**config.mk**
```make
export PLATFORM = ihp-sg13g2
export DESIGN_NAME = uart_rx_core
export DESIGN_NICKNAME = d
export VERILOG_FILES = /design/src/rtl/uart_pkg.sv /design/src/rtl/uart_rx_filter.sv /design/src/rtl/uart_rx_core.sv
export SDC_FILE = /design/constraint.sdc
export NUM_CORES = 1
export LEC_CHECK = 0
export BUFFER_PORTS_ARGS = -buffer_cell sg13g2_buf_2
export CORE_UTILIZATION = 30
export CTS_BUF_LIST = sg13g2_buf_4
export CTS_CLUSTER_SIZE = 7
export DETAILED_ROUTE_END_ITERATION = 10
export SLEW_MARGIN = 20
export SYNTH_ARGS = -nofsm -noshare
export SYNTH_HDL_FRONTEND = slang
export SYNTH_HIERARCHICAL = 1
export SYNTH_SLANG_ARGS = --single-unit
```
**constraint.sdc**
```tcl
create_clock -name CLK -period 1.8 [get_ports CLK]
set_input_delay 0.09 -clock CLK [delete_from_list [all_inputs] [get_ports CLK]]
set_output_delay 0.09 -clock CLK [all_outputs]
set_load 0.005 [all_outputs]
```
**src/rtl/uart_pkg.sv**
```systemverilog
`default_nettype none
// +------------------------------------------------------------------+
// | uart_pkg: shared types and constants for the CoreUART receiver.  |
// | Rev 1.0                                                          |
// +------------------------------------------------------------------+
package uart_pkg;

    typedef enum logic [2:0] {
        IDLE   = 3'd0,
        START  = 3'd1,
        DATA   = 3'd2,
        PARITY = 3'd3,
        STOP   = 3'd4
    } rx_state_t;

    localparam int         OVERSAMPLE   = 16;
    localparam int         TICK_W       = $clog2(OVERSAMPLE);
    localparam logic [3:0] SAMPLE_POINT = 4'd8;
    localparam logic [3:0] LAST_TICK    = 4'd15;

    function automatic logic majority3(input logic [2:0] w);
        return (w[0] & w[1]) | (w[0] & w[2]) | (w[1] & w[2]);
    endfunction

endpackage
`default_nettype wire

```
**src/rtl/uart_rx_filter.sv**
```systemverilog
`default_nettype none
// +------------------------------------------------------------------+
// | uart_rx_filter: RX synchroniser plus 3-tap majority window.      |
// | Rev 1.0                                                          |
// +------------------------------------------------------------------+
module uart_rx_filter
    import uart_pkg::*;
#(
    parameter int SYNC_STAGES = 2
) (
    input  logic CLK,
    input  logic RESET,
    input  logic baud_tick,
    input  logic RX,
    output logic rx_sync,
    output logic vote
);

    logic [SYNC_STAGES-1:0] r_sync;
    logic [2:0]             r_window;

    // Both stages reset to the idle-high level so reset never looks like a start bit.
    always_ff @(posedge CLK) begin
        if (RESET) begin
            r_sync   <= '1;
            r_window <= 3'b111;
        end else begin
            r_sync <= {r_sync[SYNC_STAGES-2:0], RX};
            if (baud_tick) begin
                r_window <= {r_window[1:0], r_sync[SYNC_STAGES-1]};
            end
        end
    end

    assign rx_sync = r_sync[SYNC_STAGES-1];
    assign vote    = majority3(r_window);

endmodule
`default_nettype wire

```
**src/rtl/uart_rx_core.sv**
```systemverilog
`default_nettype none
// +------------------------------------------------------------------+
// | uart_rx_core: 16x oversampled UART receive FSM with parity,      |
// | framing and overflow status. Rev 1.0                             |
// +------------------------------------------------------------------+
module uart_rx_core
    import uart_pkg::*;
#(
    parameter int SYNC_STAGES = 2
) (
    input  logic       CLK,
    input  logic       RESET,
    input  logic       baud_tick,
    input  logic       RX,
    input  logic       bit8,
    input  logic       parity_en,
    input  logic       odd_n_even,
    input  logic       read_rx_byte,
    output logic [7:0] rx_data,
    output logic       rx_ready,
    output logic       parity_err,
    output logic       framing_err,
    output logic       overflow
);

    rx_state_t         r_state;
    logic [TICK_W-1:0] r_tick_cnt;
    logic [2:0]        r_bit_idx;
    logic [7:0]        r_shift;
    logic              r_perr_n;

    logic w_rx_sync;
    logic w_vote;
    logic w_sample;
    logic w_last_tick;
    logic w_last_bit;
    logic w_commit;

    uart_rx_filter #(
        .SYNC_STAGES (SYNC_STAGES)
    ) u_filter (
        .CLK       (CLK),
        .RESET     (RESET),
        .baud_tick (baud_tick),
        .RX        (RX),
        .rx_sync   (w_rx_sync),
        .vote      (w_vote)
    );

    assign w_sample    = baud_tick && (r_tick_cnt == SAMPLE_POINT);
    assign w_last_tick = baud_tick && (r_tick_cnt == LAST_TICK);
    assign w_last_bit  = (r_bit_idx == (bit8 ? 3'd7 : 3'd6));
    assign w_commit    = w_sample && (r_state == STOP);

    always_ff @(posedge CLK) begin
        if (RESET) begin
            r_state    <= IDLE;
            r_tick_cnt <= '0;
            r_bit_idx  <= '0;
            r_shift    <= '0;
            r_perr_n   <= 1'b1;
        end else if (baud_tick) begin
            case (r_state)
                IDLE: begin
                    if (!w_rx_sync) begin
                        r_state    <= START;
                        r_tick_cnt <= '0;
                    end
                end
                START: begin
                    r_tick_cnt <= r_tick_cnt + 1'b1;
                    if (w_sample && w_vote) begin
                        r_state    <= IDLE;
                        r_tick_cnt <= '0;
                    end else if (w_last_tick) begin
                        r_state   <= DATA;
                        r_bit_idx <= '0;
                        r_shift   <= '0;
                        r_perr_n  <= 1'b1;
                    end
                end
                DATA: begin
                    r_tick_cnt <= r_tick_cnt + 1'b1;
                    if (w_sample) begin
                        r_shift[r_bit_idx] <= w_vote;
                    end
                    // A bit8 change mid-frame just wraps bit_idx until it matches again.
                    if (w_last_tick) begin
                        if (w_last_bit) begin
                            r_state <= parity_en ? PARITY : STOP;
                        end else begin
                            r_bit_idx <= r_bit_idx + 1'b1;
                        end
                    end
                end
                PARITY: begin
                    r_tick_cnt <= r_tick_cnt + 1'b1;
                    if (w_sample) begin
                        r_perr_n <= ~((^r_shift) ^ w_vote ^ odd_n_even);
                    end
                    if (w_last_tick) begin
                        r_state <= STOP;
                    end
                end
                STOP: begin
                    r_tick_cnt <= r_tick_cnt + 1'b1;
                    if (w_sample) begin
                        r_state    <= IDLE;
                        r_tick_cnt <= '0;
                    end
                end
                default: begin
                    r_state    <= IDLE;
                    r_tick_cnt <= '0;
                end
            endcase
        end
    end

    // A commit takes priority over a same-cycle read so the new character is never lost.
    always_ff @(posedge CLK) begin
        if (RESET) begin
            rx_data     <= '0;
            rx_ready    <= 1'b0;
            parity_err  <= 1'b0;
            framing_err <= 1'b0;
            overflow    <= 1'b0;
        end else if (w_commit) begin
            rx_data     <= r_shift;
            parity_err  <= parity_en & ~r_perr_n;
            framing_err <= ~w_vote;
            rx_ready    <= 1'b1;
            overflow    <= read_rx_byte ? 1'b0 : (overflow | rx_ready);
        end else if (read_rx_byte) begin
            rx_ready <= 1'b0;
            overflow <= 1'b0;
        end
    end

endmodule
`default_nettype wire

```
==> results of run 1 <==
[layout by cell type, fill, tap and decap left out, drive strengths merged]
cell | netlist | routed
xnor2 | 11 | 11
nand2 | 38 | 38
xor2 | 2 | 2
nor2b | 12 | 12
nand3b | 2 | 2
dlygate4sd3 | 0 | 1
nor3 | 6 | 6
dfrbpq | 36 | 36
a21oi | 27 | 27
buf | 9 | 40
a221oi | 2 | 2
nor2 | 25 | 25
mux2 | 3 | 3
tiehi | 2 | 36
nand2b | 4 | 4
a21o | 3 | 3
nand4 | 1 | 1
inv | 9 | 13
and2 | 6 | 6
o21ai | 19 | 19
or4 | 1 | 1
and4 | 1 | 1
nand3 | 14 | 14
a22oi | 4 | 4
or2 | 9 | 9
[cell families after synthesis]
group	after synthesis	share of synthesized area, %
DFF	36	48.10
other	2	0.3959
buffers and inverters	18	3.167
AOI/OAI and AO/OA	55	14.40
xor gates and xnor gates	13	5.146
and+or+nand+nor	119	27.31
muxes	3	1.484
[stage by stage]
| stage | instances | hold WS (ns) | setup WS (ns) |
|---|---|---|---|
| after detailed placement | 302 | 0.2242 | 0.3657 |
| after CTS | 316 | 0.01773 | 0.3566 |
| after global routing | 316 | 0.005646 | 0.2090 |
| final | 316 | 0.02557 | 0.3879 |
| after global placement | 302 | 0.2190 | 0.4295 |
| after floorplan | 280 | 0.1487 | 0.6138 |
[power breakdown]
group          internal (W)  switching (W)  total (W)
combinational     0.0000277      0.0000467  0.0000744
clock              0.000190       0.000196   0.000386
sequential          0.00107     0.00000609    0.00108
[registers in the layout, summed over array words and instances, names as in the netlist]
register           flops
r_shift                8
rx_data                8
r_tick_cnt             4
r_bit_idx              3
r_state                3
u_filter/r_window      3
u_filter/r_sync        2
framing_err            1
overflow               1
parity_err             1
r_perr_n               1
rx_ready               1
[final timing paths]
path / endpoint / from / slack (ns) / cells after the start
max: r_state[1] / u_filter/r_window[1] / 0.39 / 7
min: u_filter/r_sync[0] / RX / 0.03 / 2
max reg2reg: r_state[1] / u_filter/r_window[1] / 0.39 / 7
min reg2reg: u_filter/r_sync[1] / u_filter/r_sync[0] / 0.28 / 1
[routing by layer]
| metal | vias up | track usage (%) |
|---|---|---|
| Metal1 | 955 | - |
| Metal3 | 20 | 7.163 |
| Metal5 | - | 0 |
| Metal4 | 0 | 0 |
| Metal2 | 761 | 10.46 |
[area by class of cell]
cell class,count,area [um2]
inverters,9,48.99
tie cells,36,261.3
clock inverters,4,21.77
fillers,788,7359
clock buffers,9,130.6
flip-flops and latches,36,1764
multi-input cells,190,1773
repair buffers,32,275.8
==> run metrics, run 1 <==
die height=145.6 um; Post-Route WL=6373 um; setup TNS=0 ns; mean area per synthesized cell=14.91 um2; TritonCTS Buffers=9; placed cell area=4106 um2; Max Root-Sink Buffers=2; die area=21190 um2; top cells by count, synth=nand2_1 (38), dfrbpq_1 (36), a21oi_1 (27); Post-Synthesis Cells=between 200 and 250; peak supply drop=7.277 mV; LEAKAGE=466.4 nW; final critical-path required period=1.412 ns; Crit path max-delay family=simple AND/OR/NAND/NOR gates; DRT iter0 DRCs=118; fraction of layout cells with a size suffix above 1=10.13%; post-CTS resize count=0; vias after detailed routing=1736; Worst Max-Slew Pin Slew=0.5703 ns; most numerous cell in the Yosys netlist=nand2_1; Synth top area share=about half; Hold Crit Class=primary input to flop; initial core utilization=31.52%; Die Wd=145.6 um; Slowest-stage cell, CP=a221oi_1; Worst setup EP type=flop; Wirelength per Cell=20.17 um; Top FF cell, synth=dfrbpq_1; worst path buffer plus inverter count=0; fin crit share=78.45%; crit path cell chain=a21oi_1, nor2_1, nand3_1, a21o_1, a221oi_1, or2_1, o21ai_1; Metal4 WL=42 um; CP Launch Type=flop; total of max-cap violations=0; post-route cell area=4275 um2; DR WL Metal3=between 2000 and 3000 um; well tap count=0; largest area contributor in the netlist=dfrbpq_1; first-pass GRT wire length=10450 um; clock latency on the worst-skew pair=0.23 ns; I/O Pins=20; synth warn=4; top post-synthesis cells by area=dfrbpq_1 (48%), nand2_1 (7.5%), a21oi_1 (6.7%); RSZ-0062 raised after global routing=no; largest stage delay on the critical path=0.22 ns; hold-fix buffer count after cts=1; Layout area overhead=16.58%; Diodes inserted=0; register area share after synthesis=between 40% and 50%; CTS tree=built; GRT Overall Usage=about 4.3%; final setup fails=0; CTS sink cnt=36; Clock Skew=0.005620 ns; std cell rows=28; post-CTS setup buffers=0; CTS HTree Levels=3; Slew headroom=slightly below 80%; flops & latches, synth=36; WL Metal2=3448 um; HPWL after DPL=4904 um; root buf cell=buf_4; max-fanout violation count=0; DR top layer=Metal4; RePlAce Congestion=0.4549; synth unique cells=27; cell area power density=360.2 nW/um2; PortBufs=19; outcome=complete, no violations; Final #Nets=~320; post-layout util=36.74%; Via density=about 5.5; GRT overflow=0; vias in the first global route=1846; Slew Limit Fails=0; Remaining DRCs=0; worst-path maximum fanout=4; antenna viol nets, final=0; core area=11630 um2; Total Power=0.001540 W; fmax=between 700 and 800 MHz; 1st-pass router iterations=4; clock-pin slew on the worst setup and hold paths=about 0.040 ns; Crit Path Category=flop to flop; initial antenna violation count=0; Hold Fails Final Rpt=0; synthesized area=between 3000 and 4000 um2; WP data arrival=1.53 ns; largest net degree at the start of global routing=9; Worst EP required=1.91 ns
Note: power is estimated with default switching activity, not from simulation.
==> run 2: changes to the inputs <==
clock period = 1.2 ns   (was 1.8 ns; I/O delays follow)
==> run 2 against run 1 <==
Clock-buffer cell count stayed put. Non-clock buffer count rose by 34. Fmax up 21%. Setup slack got worse by 0.36 ns. Die area unchanged. Sequential share of layout area is 3.1 points lower. Register-to-register slack worse by 0.36 ns. Critical endpoint is now r_perr_n. Largest cell class unchanged.
==> run metrics, run 2 (synthesis results as in run 1) <==
outcome=complete, no violations; vias in the first global route=slightly below 2000; DRT iter0 DRCs=87; I/O Pins=20; Die Wd=145.6 um; initial antenna violation count=0; Hold Fails Final Rpt=0; Hold Crit Class=primary input to flop; root buf cell=buf_4; RSZ-0062 raised after global routing=yes; Slew headroom=between 80 and 90%; pre-CTS setup slack=-0.07571 ns; Pint=0.001952 W; final setup fails=0; Gate power share=roughly 5.8%; cell area power density=between 500 and 600 nW/um2; Final #Nets=356; final critical-path required period=about 1.2 ns; CTS HTree Levels=3; Crit Path Category=flop to flop; post-route insts no fill=350; clock power share=24.6%; vias after detailed routing=1807; worst path buffer plus inverter count=0; largest registers=r_shift: 8 flops, rx_data: 8 flops, r_tick_cnt: 4 flops; clock-pin slew on the worst setup and hold paths=approximately 0.04 ns; Placed Cells=321; core area=about 12000 um2; Wirelength per Cell=18.48 um; Post-Route WL=6467 um; 1st-pass router iterations=4; largest stage delay on the critical path=around 0.20 ns; die area=approximately 21000 um2; largest net degree at the start of global routing=9; PortBufs=19; GRT Overall Usage=4.583%; LEAKAGE=between 400 and 500 nW; Worst EP required=1.32 ns; die height=145.6 um; Via density=5.163; Slowest-stage cell, CP=dfrbpq_2; CP Launch Type=flop; setup ws final=0.02813 ns; Sw Share=16.03%; CTS tree=built; Clock Skew=0.002692 ns; fmax=853.3 MHz; worst-path maximum fanout=3; Max Root-Sink Buffers=2; crit path cell chain=a21oi_2, nor2_2, xnor2_1, xnor2_1, xnor2_1, xnor2_1, nand4_1, a21o_1; CTS sink cnt=36; max-fanout violation count=0; Remaining DRCs=0; fraction of layout cells with a size suffix above 1=17.71%; Worst Max-Slew Pin Slew=roughly 0.26 ns; crit-path most repeated cell=xnor2_1; RePlAce Congestion=around 0.46; initial core utilization=31.52%; antenna viol nets, final=0; well tap count=0; Worst setup EP type=flop; HPWL after DPL=roughly 5000 um; total of max-cap violations=0; Slew Limit Fails=0; WP data arrival=approximately 1.3 ns; Crit path max-delay family=XOR/XNOR gates; fin crit share=97.66%; most common library cell in the layout ignoring fill and taps=tiehi; Reg power frac=69.7%; TritonCTS Buffers=9; std cell rows=28; first-pass GRT wire length=10990 um; Diodes inserted=0; commonest cells after routing, fill and taps aside=tiehi (36), dfrbpq_1 (33), buf_1 (32); GRT overflow=0; clock latency on the worst-skew pair=0.23 ns; NetSw=0.0003727 W; Layout area overhead=26.57%; peak supply drop=between 8 and 9 mV
run 2: stage by stage:
step	total power, W	setup TNS, ns	util, %	hold slack, ns	instance area [um2]
2_1_floorplan	0.001713	0	-	0.1187	3914
3_3_place_gp	0.001757	-0.07067	36.67	0.1881	4266
3_5_place_dp	0.001757	-0.4009	36.67	0.1889	4266
4_1_cts	0.002342	0	38.99	0.04449	4536
5_1_grt	0.002427	-1.054	39.89	0.03669	4641
6_report	0.002325	0	39.89	0.05845	4641
run 2: area by class of cell:
class | count | area [um2]
sequential | 36 | 1769
clock inverter | 4 | 21.77
fill | 779 | 6993
tie | 36 | 261.3
inverter | 9 | 48.99
timing repair buffer | 66 | 580.6
clock buffer | 9 | 130.6
multi-input combinational | 190 | 1829
run 2: worst min-delay path, stage by stage:
cell,delay (ns)
buf_2,0.08
nand3_1,0.05
a21oi_1,0.06
run 2: metal layers:
layer	track usage, %	vias up	routed length, um
Metal1	-	1022	-
Metal2	12.05	766	3625
Metal3	6.916	19	2754
Metal4	0	0	87
Metal5	0	-	0
run 2: what timing repair did:
item / 4_1_cts / 5_1_grt
setup buffers: 10 / 6
endpoints found under the setup margin: 13 / 27
hold endpoints to repair: 2 / 0
pin swaps: 5 / 18
resized for setup: 4 / 22
hold buffers: 2 / 0
run 2: power by group through the flow:
| stage | registers, W | clock network (W) | logic, W |
|---|---|---|---|
| after CTS | 0.00162 | 0.000599 | 0.000124 |
| after floorplan | 0.00164 | 0 | 0.0000770 |
| after detailed placement | 0.00164 | 0 | 0.000119 |
| after global routing | 0.00162 | 0.000658 | 0.000151 |
| after global placement | 0.00164 | 0 | 0.000119 |
| final | 0.00162 | 0.000571 | 0.000134 |
run 2: worst paths after layout:
kind / slack, ns / from / to / depth (start not counted)
worst max-delay path: 0.03 / u_filter/r_window[1] / r_perr_n / 8
worst max register to register: 0.03 / u_filter/r_window[1] / r_perr_n / 8
worst min register to register: 0.28 / u_filter/r_sync[0] / u_filter/r_sync[1] / 1
worst min-delay path: 0.06 / parity_en / parity_err / 3
==> run 3: changes to the inputs <==
--- a/config.mk
+++ b/config.mk
@@ -6,4 +6,5 @@
 export NUM_CORES = 1
 export LEC_CHECK = 0
+export ABC_AREA = 1
 export BUFFER_PORTS_ARGS = -buffer_cell sg13g2_buf_2
 export CORE_UTILIZATION = 30
==> constraint.sdc (replaced) <==
create_clock -name CLK -period 1.2 [get_ports CLK]
set_input_delay 0.18 -clock CLK [delete_from_list [all_inputs] [get_ports CLK]]
set_output_delay 0.18 -clock CLK [all_outputs]
set_load 0.005 [all_outputs]
==> run 3 against run 2 <==
Combinational power increased to 3.0 times the previous value. Cell area decreased by 4.8%. Via count decreased by 0.11%. Setup slack improved by 0.069 ns. Die area about the same. Critical path depth unchanged. Routed wire length decreased by 6.2%.
==> run metrics, run 3 <==
outcome=complete, no violations; max-fanout violation count=0; Hold Fails Final Rpt=0; largest stage delay on the critical path=0.24 ns; RSZ-0062 raised after global routing=yes; final setup fails=0; vias in the first global route=1822; clock power share=between 20% and 30%; post-route insts no fill=~350; Layout area overhead=20.60%; Post-Route WL=~6100 um; DR WL Metal3=about 2800 um; synthesized area=3663 um2; cell area power density=600.3 nW/um2; fraction of layout cells with a size suffix above 1=17.68%; WL Metal2=3194 um; Via density=5.232; Worst EP required=1.30 ns; Final #Nets=351; clock-pin slew on the worst setup and hold paths=0.04 ns; largest registers=r_shift: 8 flops, rx_data: 8 flops, r_tick_cnt: 4 flops; Placed Cells=about 330; fin crit share=91.87%; Diodes inserted=0; Synth top area share=48.14%; Top FF cell, synth=dfrbpq_1; HPWL after DPL=4726 um; LEAKAGE=461.5 nW; initial antenna violation count=0; Wirelength per Cell=17.58 um; total of max-cap violations=0; Slowest-stage cell, CP=dfrbpq_1; Slew headroom=92.15%; NetSw=0.0005572 W; Sw Share=a little over a fifth; RePlAce Congestion=0.4576; synth unique cells=24; antenna viol nets, final=0; Clock Skew=0.005855 ns; CTS sink cnt=36; largest net degree at the start of global routing=9; 1st-pass router iterations=4; Hold Crit Class=primary input to flop; Crit path max-delay family=simple AND/OR/NAND/NOR gates; Gate power share=15.1%; placed cell area=about 4200 um2; Worst Max-Slew Pin Slew=roughly 0.20 ns; Pint=between 0.002 and 0.0025 W; Slew Limit Fails=0; WP data arrival=1.20 ns; CTS tree=built; post-route cell area=roughly 4400 um2; synth warn=4; TritonCTS Buffers=9; well tap count=0; Reg power frac=a little under two thirds; worst path buffer plus inverter count=3; top cells by count, synth=nand2_1 (51), dfrbpq_1 (36), a21oi_1 (29); flops & latches, synth=36; first-pass GRT wire length=a little over 10000 um; crit path cell chain=inv_1, nor2_2, nand2_2, buf_1, nor2_1, buf_2, nand2_1, a21oi_1; initial core utilization=31.49%; GRT overflow=0; clock latency on the worst-skew pair=0.23 ns; hold-fix buffer count after cts=0; GRT Overall Usage=4.248%; CTS HTree Levels=3; Total Power=0.002652 W; CP Launch Type=flop; Max Root-Sink Buffers=2; Crit Path Category=flop to flop; root buf cell=buf_4; worst-path maximum fanout=8; I/O Pins=20; final critical-path required period=roughly 1.1 ns; register area share after synthesis=48.14%; top post-synthesis cells by area=dfrbpq_1 (48%), nand2_1 (10%), a21oi_1 (7.2%); vias after detailed routing=~1800; peak supply drop=between 10 and 15 mV; largest area contributor in the netlist=dfrbpq_1; die area=21170 um2; std cell rows=28; mean area per synthesized cell=14.14 um2; Worst setup EP type=flop; Metal4 WL=43 um; DRT iter0 DRCs=~90; die height=145.5 um; Remaining DRCs=0; Die Wd=around 150 um; most common library cell in the layout ignoring fill and taps=nand2_1; most numerous cell in the Yosys netlist=nand2_1; fmax=between 900 and 1000 MHz; PortBufs=19; core area=~12000 um2; Post-Synthesis Cells=259; commonest cells after routing, fill and taps aside=nand2_1 (51), tiehi (36), inv_1 (32)
## run 3: cell types whose count changed after synthesis, moves of 9 or more
| cell | before | now |
|---|---|---|
| inv_1 | 9 | 28 |
| nand2_1 | 38 | 51 |
| nand2b_1 | 4 | 13 |
| nor2b_1 | 12 | 2 |
| or2_1 | 9 | 0 |
## run 3: final cells by class
type                       instances  area [um2]
sequential                        36        1774
multi-input combinational        183        1647
timing repair buffer              45       390.1
tie                               36       261.3
clock buffer                       9       130.6
fill                             767        7216
inverter                          32       192.3
clock inverter                     4       21.77
## run 3: kinds of logic after synthesis
kind of cell / share of synthesized area, %
DFF: 48.14
buffers and inverters: 6.736
and+or+nand+nor: 30.26
other: 0.3962
AOI/OAI and AO/OA: 10.90
xor gates and xnor gates: 3.566
## run 3: per-layer routing
layer / up-vias / GRT usage [%] / share of wire, %
Metal5: - / 0 / 0
Metal4: 0 / 0 / 0.71
Metal3: 18 / 6.999 / 47
Metal2: 784 / 10.40 / 53
Metal1: 1003 / - / -
## run 3: worst reg2reg max path, stage by stage (launching register included)
cell	delay, ns
dfrbpq_1	0.24
inv_1	0.08
nor2_2	0.07
nand2_2	0.12
buf_1	0.10
nor2_1	0.08
buf_2	0.14
nand2_1	0.07
a21oi_1	0.08
## run 3: per-stage QoR
step	worst slack [ns]	hold slack, ns	utilization, %	setup TNS (ns)
after floorplan	0.1647	0.2526	-	0
after global placement	0.08532	0.2553	36.01	0
after detailed placement	0.03740	0.2605	36.01	0
after CTS	0.01982	0.09509	37.32	0
after global routing	-0.02093	0.07566	37.98	-0.05284
final	0.09751	0.1062	37.98	0
## run 3: final timing paths
| check | startpoint | to | slack [ns] | cells after the start |
|---|---|---|---|---|
| worst max-delay path | r_state[1] | r_shift[2] | 0.1 | 8 |
| worst min-delay path | RX | u_filter/r_sync[0] | 0.11 | 2 |
| worst max register to register | r_state[1] | r_shift[2] | 0.1 | 8 |
| worst min register to register | u_filter/r_sync[0] | u_filter/r_sync[1] | 0.27 | 1 |
## run 3: power groups by stage
stage,Combinational (W),Sequential (W),Clock [W]
floorplan,0.000282,0.00170,0
global placement,0.000371,0.00170,0
detailed placement,0.000375,0.00170,0
CTS,0.000377,0.00168,0.000587
global route,0.000451,0.00168,0.000644
finish,0.000401,0.00168,0.000570
## run 3: timing repair
action	CTS	global route
setup buffers	0	7
gates resized for setup	0	11
endpoints found under the setup margin	0	20
